--- src/rtl/points_packetizer.sv ---
// points_packetizer: snapshots the four point centroids and the group count on
// each VGA_VS falling edge. It then streams them as a 21-byte framed packet:
//   AA 55 seq cnt {H_hi H_lo V_hi V_lo} x4 checksum
// The packet goes out on a valid/ready byte interface toward the UART TX.
// The checksum is the 8-bit sum of bytes 2..19 and is accumulated per handshake.
// Optional build macro: POINTS_PACKETIZER_SKIP_EMPTY_EN. When it is defined,
// frames with cnt==0 are not sent.
module points_packetizer #(
   parameter logic [7:0] SYNC0      = 8'hAA,
   parameter logic [7:0] SYNC1      = 8'h55,
   parameter int         MAX_POINTS = 4
) (
   input  logic        CLK,
   input  logic        RESET_N,
   input  logic        VGA_VS,
   input  logic [15:0] i_POINTS_H_0,
   input  logic [15:0] i_POINTS_H_1,
   input  logic [15:0] i_POINTS_H_2,
   input  logic [15:0] i_POINTS_H_3,
   input  logic [15:0] i_POINTS_V_0,
   input  logic [15:0] i_POINTS_V_1,
   input  logic [15:0] i_POINTS_V_2,
   input  logic [15:0] i_POINTS_V_3,
   input  logic [2:0]  i_POINT_COUNT,
   output logic [7:0]  o_TX_DATA,
   output logic        o_TX_VALID,
   input  logic        i_TX_READY,
   output logic        o_BUSY,
   output logic [7:0]  o_FRAME_CNT,
   output logic [7:0]  o_DROP_CNT
);

   // Index of the checksum byte; the point bytes end one before it.
   localparam logic [4:0] LAST_IDX = 5'(4 + 4 * MAX_POINTS);

   typedef enum logic {IDLE, SEND} state_t;

   state_t            state_q;
   logic              vs_d_q, fall_d_q;
   logic [3:0][15:0]  h_q, v_q;
   logic [2:0]        cnt_q;
   logic [7:0]        seq_q, csum_q;
   logic [4:0]        idx_q;
   logic [7:0]        tx_data_q;
   logic              tx_valid_q;
   logic [7:0]        frame_q, drop_q;

   logic              fall, xfer, start_ok;
   logic [2:0]        cnt_clamp;
   logic [4:0]        idx_d, slot;
   logic [7:0]        csum_d, byte_d, pt_byte;
   logic [15:0]       word;

   assign fall      = vs_d_q & ~VGA_VS;
   assign xfer      = tx_valid_q & i_TX_READY;
   assign cnt_clamp = (i_POINT_COUNT > 3'd4) ? 3'd4 : i_POINT_COUNT;
   assign idx_d     = idx_q + 5'd1;
   // Only bytes seq..last point byte feed the checksum.
   assign csum_d    = csum_q + (((idx_q >= 5'd2) && (idx_q < LAST_IDX)) ? tx_data_q : 8'd0);

`ifdef POINTS_PACKETIZER_SKIP_EMPTY_EN
   assign start_ok = (cnt_clamp != 3'd0);
`else
   assign start_ok = 1'b1;
`endif

   assign o_TX_DATA   = tx_data_q;
   assign o_TX_VALID  = tx_valid_q;
   assign o_BUSY      = (state_q != IDLE);
   assign o_FRAME_CNT = frame_q;
   assign o_DROP_CNT  = drop_q;

   // Select the byte that follows the current one. The checksum byte uses the
   // sum that already includes the byte being handed off now.
   always_comb begin
      slot    = idx_d - 5'd4;
      word    = slot[1] ? v_q[slot[3:2]] : h_q[slot[3:2]];
      pt_byte = slot[0] ? word[7:0] : word[15:8];
      case (idx_d)
         5'd0:     byte_d = SYNC0;
         5'd1:     byte_d = SYNC1;
         5'd2:     byte_d = seq_q;
         5'd3:     byte_d = {5'd0, cnt_q};
         LAST_IDX: byte_d = csum_d;
         default:  byte_d = pt_byte;
      endcase
   end

   // VS edge detect. The trigger is delayed one cycle so the finder's outputs
   // have settled before they are sampled.
   always_ff @(posedge CLK or negedge RESET_N) begin
      if (!RESET_N) begin
         vs_d_q   <= 1'b0;
         fall_d_q <= 1'b0;
      end else begin
         vs_d_q   <= VGA_VS;
         fall_d_q <= fall;
      end
   end

   // Packet FSM: snapshot on trigger, then step through bytes on each handshake.
   always_ff @(posedge CLK or negedge RESET_N) begin
      if (!RESET_N) begin
         state_q    <= IDLE;
         h_q        <= '0;
         v_q        <= '0;
         cnt_q      <= '0;
         seq_q      <= '0;
         csum_q     <= '0;
         idx_q      <= '0;
         tx_data_q  <= '0;
         tx_valid_q <= 1'b0;
         frame_q    <= '0;
         drop_q     <= '0;
      end else begin
         if (fall_d_q) begin
            frame_q <= frame_q + 8'd1;
            if (state_q == IDLE) begin
               h_q   <= {i_POINTS_H_3, i_POINTS_H_2, i_POINTS_H_1, i_POINTS_H_0};
               v_q   <= {i_POINTS_V_3, i_POINTS_V_2, i_POINTS_V_1, i_POINTS_V_0};
               cnt_q <= cnt_clamp;
               seq_q <= frame_q;
               if (start_ok) begin
                  state_q    <= SEND;
                  idx_q      <= 5'd0;
                  csum_q     <= 8'd0;
                  tx_data_q  <= SYNC0;
                  tx_valid_q <= 1'b1;
               end
            end else if (drop_q != 8'hFF) begin
               drop_q <= drop_q + 8'd1;
            end
         end
         if ((state_q == SEND) && xfer) begin
            if (idx_q == LAST_IDX) begin
               state_q    <= IDLE;
               idx_q      <= 5'd0;
               tx_valid_q <= 1'b0;
               tx_data_q  <= 8'd0;
            end else begin
               idx_q     <= idx_d;
               tx_data_q <= byte_d;
               csum_q    <= csum_d;
            end
         end
      end
   end

endmodule

--- config.mk ---
export PLATFORM = ihp-sg13g2
export DESIGN_NAME = points_packetizer
export DESIGN_NICKNAME = d
export VERILOG_FILES = /design/src/rtl/points_packetizer.sv
export SDC_FILE = /design/constraint.sdc
export NUM_CORES = 1
export LEC_CHECK = 0
export ABC_AREA = 0
export BUFFER_PORTS_ARGS = -buffer_cell sg13g2_buf_4
export CAP_MARGIN = 5
export CORE_MARGIN = 35
export CORE_UTILIZATION = 36
export DETAILED_ROUTE_END_ITERATION = 8
export HOLD_SLACK_MARGIN = 0.06
export SETUP_SLACK_MARGIN = 0.5
export SYNTH_ARGS = -nofsm -noshare
export SYNTH_HDL_FRONTEND = slang
export SYNTH_SLANG_ARGS = --single-unit
--- constraint.sdc ---
create_clock -name CLK -period 2.03 [get_ports CLK]
set_clock_uncertainty 0.15 [all_clocks]
set_input_delay 0.203 -clock CLK [delete_from_list [all_inputs] [get_ports CLK]]
set_output_delay 0.203 -clock CLK [all_outputs]
set_load 0.03 [all_outputs]
Yosys cells after proc, flatten, opt, wreduce, memory -nomap -nowiden:

Index checks and enable logic that the tools add are counted.

* RAM bits: 0
* bits of input ports: 135
* register bits after elaboration: 180
* ROM bits: 0
* bits in latches: 0
* logic and storage cells: 74
* memories kept: 0

* reduce and logical (&&, ||, !) cells: 7
* add/sub/neg operators: 5
* shifts and indexed selects: 0
* order comparisons: 4
* bitwise gates (word level): 4
* equality and inequality tests: 7
* mux-type cells: 28
* divide/modulo/power cells: 0
* $mul: 0

Operators by type and width (count)
* $mux W8: 10
* $bmux W16 S2: 2
* $mux W16: 3
* $pmux W8 S5: 1
* $mux W5: 4
* $add A8 B1 Y8 const B: 2
* $eq A5 B2 Y1 const B: 2
* $eq A5 B5 Y1 const B: 2
* $add A8 B8 Y8: 1
* $ne A8 B8 Y1 const B: 1
* $mux W1: 7
* $add A5 B1 Y5 const B: 1
* $eq A5 B1 Y1 const B: 1
* $ge A5 B2 Y1 const B: 1
* $logic_not A5 Y1: 1
* $lt A5 B5 Y1 const B: 1
* $reduce_and A2 Y1: 2
* $sub A4 B3 Y4 const B: 1
* $gt A3 B3 Y1 const B: 1
* $lt A2 B3 Y1 const B: 1
* $mux W3: 1
* $reduce_and A3 Y1: 1
* $and A1 B1 Y1: 2
* $logic_and A1 B1 Y1: 2
* 3 further kinds: 4

Logic depth before layout (Yosys ltp):

Gate-level depths: netlist (run 1).

* depth after elaboration: 9
* depth in mapped cells: 12

Worst setup path after synthesis (run 1):

OpenSTA, ideal clock, no wires.

* path type: register to register
* start point: register tx_data_q[0] (netlist: o_TX_DATA[0])
* end point: register csum_q[7]
* library setup time: 0.128 ns
* cell stages (with the launch flop): 10
* period minus slack after synthesis: 1.592 ns
* arrival: 1.314 ns
* required time: 1.752 ns
* buffers on the path: 1
* setup slack: 0.438 ns
* cell sequence: dfrbpq_1 buf_2 and3_1 a221oi_1 a21o_1 a22oi_1 a21o_1 and4_2 a21oi_1 o21ai_1

* word-level cells in the longest chain between the ends: 4

RTL lines
* start: declaration: line 44 `logic [7:0] tx_data_q;`
* start signal: assignment: line 142 `tx_data_q <= byte_d;`
* $mux W8: line 59 `assign csum_d = csum_q + (((idx_q >= 5'd2) && (idx_q < LAST_IDX)) ? tx_data_q : 8'd0);`
* $add A8 B8 Y8: line 59
* $mux W8: line 135 `if (idx_q == LAST_IDX) begin`
* $mux W8: line 134 `if ((state_q == SEND) && xfer) begin`
* end signal: assignment: line 143 `csum_q <= csum_d;`
* end: declaration: line 42 `logic [7:0] seq_q, csum_q;`

Every way passes these cells.
A chain may end at the register's enable or synchronous reset.

Worst setup path after layout (run 1):

* start point: register idx_q[2]
* end point: register tx_data_q[4] (netlist: o_TX_DATA[4])

* word-level cells in the longest chain between the ends: 9
* elaborated cells between the ends (all ways): 22
* classes of those cells: 3 x add/sub; 2 x order compare; 5 x eq/ne; 10 x mux; 2 x reduce/logical

RTL lines
* start: declaration: line 43 `logic [4:0] idx_q;`
* start signal: assignment: line 141 `idx_q <= idx_d;`
* $add A5 B1 Y5: line 57 `assign idx_d = idx_q + 5'd1;`
* $sub A4 B3 Y4: line 76 `slot = idx_d - 5'd4;`
* $bmux W16 S2: line 77 `word = slot[1] ? v_q[slot[3:2]] : h_q[slot[3:2]];`
* $mux W16 (not written as such): line 77
* $mux W16: line 77
* $mux W8: line 78 `pt_byte = slot[0] ? word[7:0] : word[15:8];`
* $pmux W8 S5: line 79 `case (idx_d)`
* $mux W8 (*): line 135
* $mux W8 (*): line 134

Mark *: on every way between the ends. The rest lies on a longest branch, timed or not. The select of a mux whose other input is x is not followed.

==> results of run 1 <==
[per-stage QoR]
| stage | total power (uW) | util | cells | setup WS (ps) | hold slack (ps) |
|---|---|---|---|---|---|
| after floorplan | 7740 | - | 889 | 509 | 85.2 |
| after global placement | 8680 | 0.427 | 1115 | 266 | 104 |
| after detailed placement | 8720 | 0.428 | 1117 | 1.57 | 110 |
| after CTS | 12600 | 0.516 | 1340 | 376 | 109 |
| after global routing | 13500 | 0.525 | 1358 | 256 | 111 |
| final | 13000 | 0.525 | 1358 | 310 | 109 |
[flip-flops by register name (all words and copies together) (netlist names), 3 cells and up]
name	flops
cnt_q	3
csum_q	8
h_q	64
idx_q	5
o_DROP_CNT	8
o_FRAME_CNT	8
o_TX_DATA	8
seq_q	8
v_q	64
[power groups by stage]
stage                     Sequential (uW)  Clock (uW)  Combinational (uW)
after global routing                 5550        3730                4190
after global placement               5540           0                3140
final                                5510        3540                3920
after CTS                            5520        3560                3570
after floorplan                      5560           0                2180
after detailed placement             5560           0                3170
[synthesized netlist by cell type, types with 21 or more instances]
master    instances  area (um^2)
buf_2            29          263
buf_1            39          283
o21ai_1          68          617
nand2_1          45          327
dfrbpq_1        180         8820
a22oi_1          22          239
nand2b_1         23          209
a21o_1           21          267
mux2_1          168         3050
nor2_1           45          327
a21oi_1          45          408
nand3_1          26          236
[logic make-up after synthesis]
kind of cell / share of synthesized area
xor gates and xnor gates: 0.0232
muxes: 0.209
buffers and inverters: 0.0476
and+or+nand+nor: 0.114
DFF: 0.503
AOI/OAI and AO/OA: 0.104
[final cells by class]
type / instances / area [um^2]
clock buffer: 49 / 1500
clock inverter: 12 / 65.3
fill: 2487 / 22500
inverter: 17 / 102
multi-input combinational: 613 / 7980
sequential: 180 / 8830
timing repair buffer: 487 / 6460
[repair_timing]
| action | CTS | global route |
|---|---|---|
| hold buffers | 136 | 0 |
| endpoints found under the setup margin | 107 | 36 |
| setup buffers | 26 | 18 |
| gates resized for setup | 52 | 53 |
| pin swaps | 28 | 38 |
| endpoints found under the hold margin | 142 | 0 |
[per-layer routing]
layer	wire, um	global-route usage	up-vias	part of all wire
Metal1	-	-	4272	-
Metal2	24400	0.174	3862	0.52
Metal3	20600	0.113	237	0.44
Metal4	1630	0.00204	0	0.035
Metal5	0	0	-	0
[path summary, 6_finish.rpt]
check | start | endpoint | slack [ps] | cells after the start
min in group asynchronous | RESET_N | h_q[0] | 410 | 3
setup reg to reg | idx_q[2] | o_TX_DATA[4] | 310 | 11
hold reg to reg | vs_d_q | fall_d_q | 110 | 1
hold / removal | vs_d_q | fall_d_q | 110 | 1
max in group asynchronous | RESET_N | v_q[28] | 780 | 5
setup / recovery | idx_q[2] | o_TX_DATA[4] | 310 | 11
[worst max-delay path: stages, from the launching register on]
cell and delay [ps]:
dfrbpq_2 210, buf_2 90, buf_8 70, buf_16 70, nor2b_1 40, and2_2 130, a21o_1 130, a221oi_1 190
a22oi_1 180, or3_1 180, a22oi_1 90, o21ai_1 60
==> results_dict.tcl, run 1 <==
set metrics [dict create \
    status "complete, but fails checks" \
    violations "fanout limit" \
    relSlewSlack 0.892 \
    hpwl_um 35100 \
    postRouteAntennaNets 0 \
    critPathArrivalTime_ps 1820 \
    yosysSeqAreaShare 0.503 \
    swShare 0.260 \
    grtUsageTotal 0.0708 \
    ir_worst_vdd_uv 8470 \
    pwr-share-comb 0.302 \
    start_kind "flip-flop" \
    hold_violations 0 \
    p_per_area_mw_per_mm2 520 \
    via_per_inst 6.16 \
    grt_start_max_net_pins 17 \
    port_buffers 160 \
    slew_violations 0 \
    cts.sinks 180 \
    drtPass1Iterations 5 \
    grt-ovfl-total 0 \
    layout_commonest_cell "buf_4" \
    yosys_warnings 1 \
    maxCapViolCount 0 \
    cts_tree "built" \
    cts_buffer_depth 3 \
    core-area_mm2 0.0475 \
    ys.flop_type "dfrbpq_1" \
    n_tap_cell 0 \
    timing.setup.tns_ps 0 \
    dieArea_mm2 0.0845 \
    grt_setup_unrepaired "true" \
    cts_buffers 49 \
    drt_iter0_markers 470 \
    p_leak_uw 1.64 \
    wl_um 46600 \
    layout_common_cells "buf_4, dfrbpq_1, mux2_1" \
    htreeDepth 5 \
    switchingPower_uw 3370 \
    finalCritPeriodShare 0.847 \
    syn_area_mm2 0.0175 \
    period_needed_ps 1720 \
    place_area_mm2 0.0203 \
    crit_fanout 8 \
    place_congestion 0.547 \
    drive_above_1_share 0.233 \
    cts-root-buf "buf_8" \
    synth_area_per_cell_um2 19.7 \
    wl_per_cell_um 34.3 \
    clkTransAtPathRegs_ps 30 \
    cp.required_ps 2140 \
    netlist_instances 889 \
    drc 0 \
    p_int_uw 9590 \
    fin_nets 1483 \
    syn-num-nets 1024 \
    synth-seq-cells 180 \
    fmax_mhz 582 \
    final_area_mm2 0.0249 \
    worst_pin_slew_ps 270 \
    antenna_found_initial 0 \
    grt_pass1_vias 8866 \
    die_w_um 291 \
    grt_pass1_wl_um 68000 \
    start_util 0.369 \
    pwr-share-seq 0.425 \
    hold_path_class "flip-flop to flip-flop" \
    io_pins 161 \
    rows 57 \
    diodes 0 \
    area_growth_pct 42.3 \
    num_vias 8371 \
    crit_type "flip-flop to flip-flop" \
    drv_fanout 1 \
    clk_latency_ps 380 \
    die-height_um 291 \
    synth_cell_types 34 \
    p_clk_frac 0.273 \
    setup_violations 0 \
    crit_path_end_kind "flip-flop" \
]
No activity file was read; power rests on OpenSTA's default activity.
==> inputs of run 2 (changes only) <==
- clock period: 2.03 -> 1.4 ns (I/O delays scaled with it)
==> results_dict.tcl, run 2 (synthesized netlist as in run 1, its figures left out) <==
set metrics [dict create \
    slew_violations 0 \
    hold_violations 0 \
    antenna_found_initial 0 \
    htreeDepth 5 \
    postRouteAntennaNets 0 \
    cts_tree "built" \
    fmax_mhz 600 \
    crit_start "idx_q[2]" \
    fillers 2137 \
    cts_buffer_depth 3 \
    grt-ovfl-total 0 \
    r2r_end "csum_q[7]" \
    via_per_inst 5.91 \
    finalCritPeriodShare 1.19 \
    num_vias 9046 \
    cts-root-buf "buf_8" \
    start_kind "flip-flop" \
    setup_violations 20 \
    layout_setup_ws_ps -267 \
    maxCapViolCount 0 \
    dieArea_mm2 0.0845 \
    drt_iter0_markers 471 \
    grtUsageTotal 0.0740 \
    drc 0 \
    drv_fanout 1 \
    layout_commonest_cell "buf_1" \
    p_per_area_mw_per_mm2 704 \
    status "complete, but fails checks" \
    hold_path_class "input pin to async pin" \
    wl_per_cell_um 32.7 \
    r2r_cells 10 \
    area_growth_pct 66.2 \
    worst_pin_slew_ps 265 \
    die-height_um 291 \
    p_leak_uw 1.52 \
    critPathArrivalTime_ps 1760 \
    period_needed_ps 1670 \
    core-area_mm2 0.0475 \
    start_util 0.369 \
    cts_buffers 49 \
    finalNonFillerCells 1530 \
    clkTransAtPathRegs_ps 30 \
    layout_common_cells "buf_1, mux2_1, dfrbpq_1" \
    violations "fanout limit, setup timing" \
    grt_pass1_wl_um 71400 \
    crit_path_end_kind "flip-flop" \
    ir_worst_vdd_uv 11600 \
    diodes 0 \
    die_w_um 291 \
    port_buffers 160 \
    reg2reg_from "idx_q[2]" \
    final_util 0.614 \
    relSlewSlack 0.894 \
    drive_above_1_share 0.307 \
    drtPass1Iterations 4 \
    cp.required_ps 1490 \
    reg.largest.list "h_q x64, v_q x64" \
    crit_fanout 7 \
    rrSetupSlack_ps -270 \
    finalPower_uw 20500 \
    clk_latency_ps 380 \
    place_congestion 0.556 \
    io_pins 161 \
    cts.sinks 180 \
    holdWs_ps 68.7 \
    grt_setup_unrepaired "true" \
    placed_cells 1189 \
    rows 57 \
    crit_type "flip-flop to flip-flop" \
    fin_nets 1654 \
    n_tap_cell 0 \
    timing.setup.tns_ps -2480 \
    grt_start_max_net_pins 17 \
    wl_um 50100 \
    grt_pass1_vias 9488 \
    hpwl_um 35400 \
]
## run 2: cell types whose count changed in the layout (fill, tap and decap cells not counted), sizes merged
| cell | previous run | this run |
|---|---|---|
| dlygate4sd3 | 136 | 141 |
| buf | 400 | 566 |
| dlygate4sd2 | 0 | 1 |
## run 2: cell type report
cell class                 instances  area [um^2]  area share
sequential                       180         8880       0.305
clock inverter                    12         65.3     0.00224
multi-input combinational        613         8120       0.279
clock buffer                      50         1510      0.0519
timing repair buffer             658        10500       0.359
inverter                          17         96.2     0.00330
## run 2: worst max path at each step
stage,endpoint,cells past startpoint
finish,csum_q[7],10
global route,o_TX_DATA[6],9
CTS,o_TX_DATA[6],8
detailed placement,o_TX_DATA[4],11
global placement,o_TX_DATA[0],8
floorplan,csum_q[7],10
## run 2: metrics by stage
step | worst slack [ps] | cell area [um^2]
floorplan | -93.7 | 18500
global route | -371 | 29100
detailed placement | -320 | 21400
finish | -267 | 29100
CTS | -156 | 27800
global placement | -239 | 21400
## run 2: where the power goes
group | internal [uW] | switching (uW)
registers | 7620 | 292
logic | 4190 | 3270
clock network | 3430 | 1730
## run 2: routing by layer
layer | share of wire | GRT usage | vias to the layer above | routed length, um
Metal1 | - | - | 4619 | -
Metal2 | 0.53 | 0.180 | 4163 | 26600
Metal3 | 0.44 | 0.122 | 259 | 21800
Metal4 | 0.032 | 0 | 5 | 1620
Metal5 | 0.0012 | 0 | - | 61
## run 2: what timing repair did
action / in CTS / in global routing
pin swaps: 59 / 42
endpoints found under the hold margin: 164 / 3
hold buffers: 139 / 3
setup endpoints to repair: 202 / 222
setup buffers: 92 / 45
gates resized for setup: 208 / 92
## run 2: worst max-delay path: stages (launching register included)
cell      delay, ps
dfrbpq_2        210
buf_1            90
nor4_2          180
nor2b_2          90
a221oi_1        160
a22oi_1         170
buf_1           110
a21o_1          100
and4_2          110
nand3b_1        110
o21ai_1          50
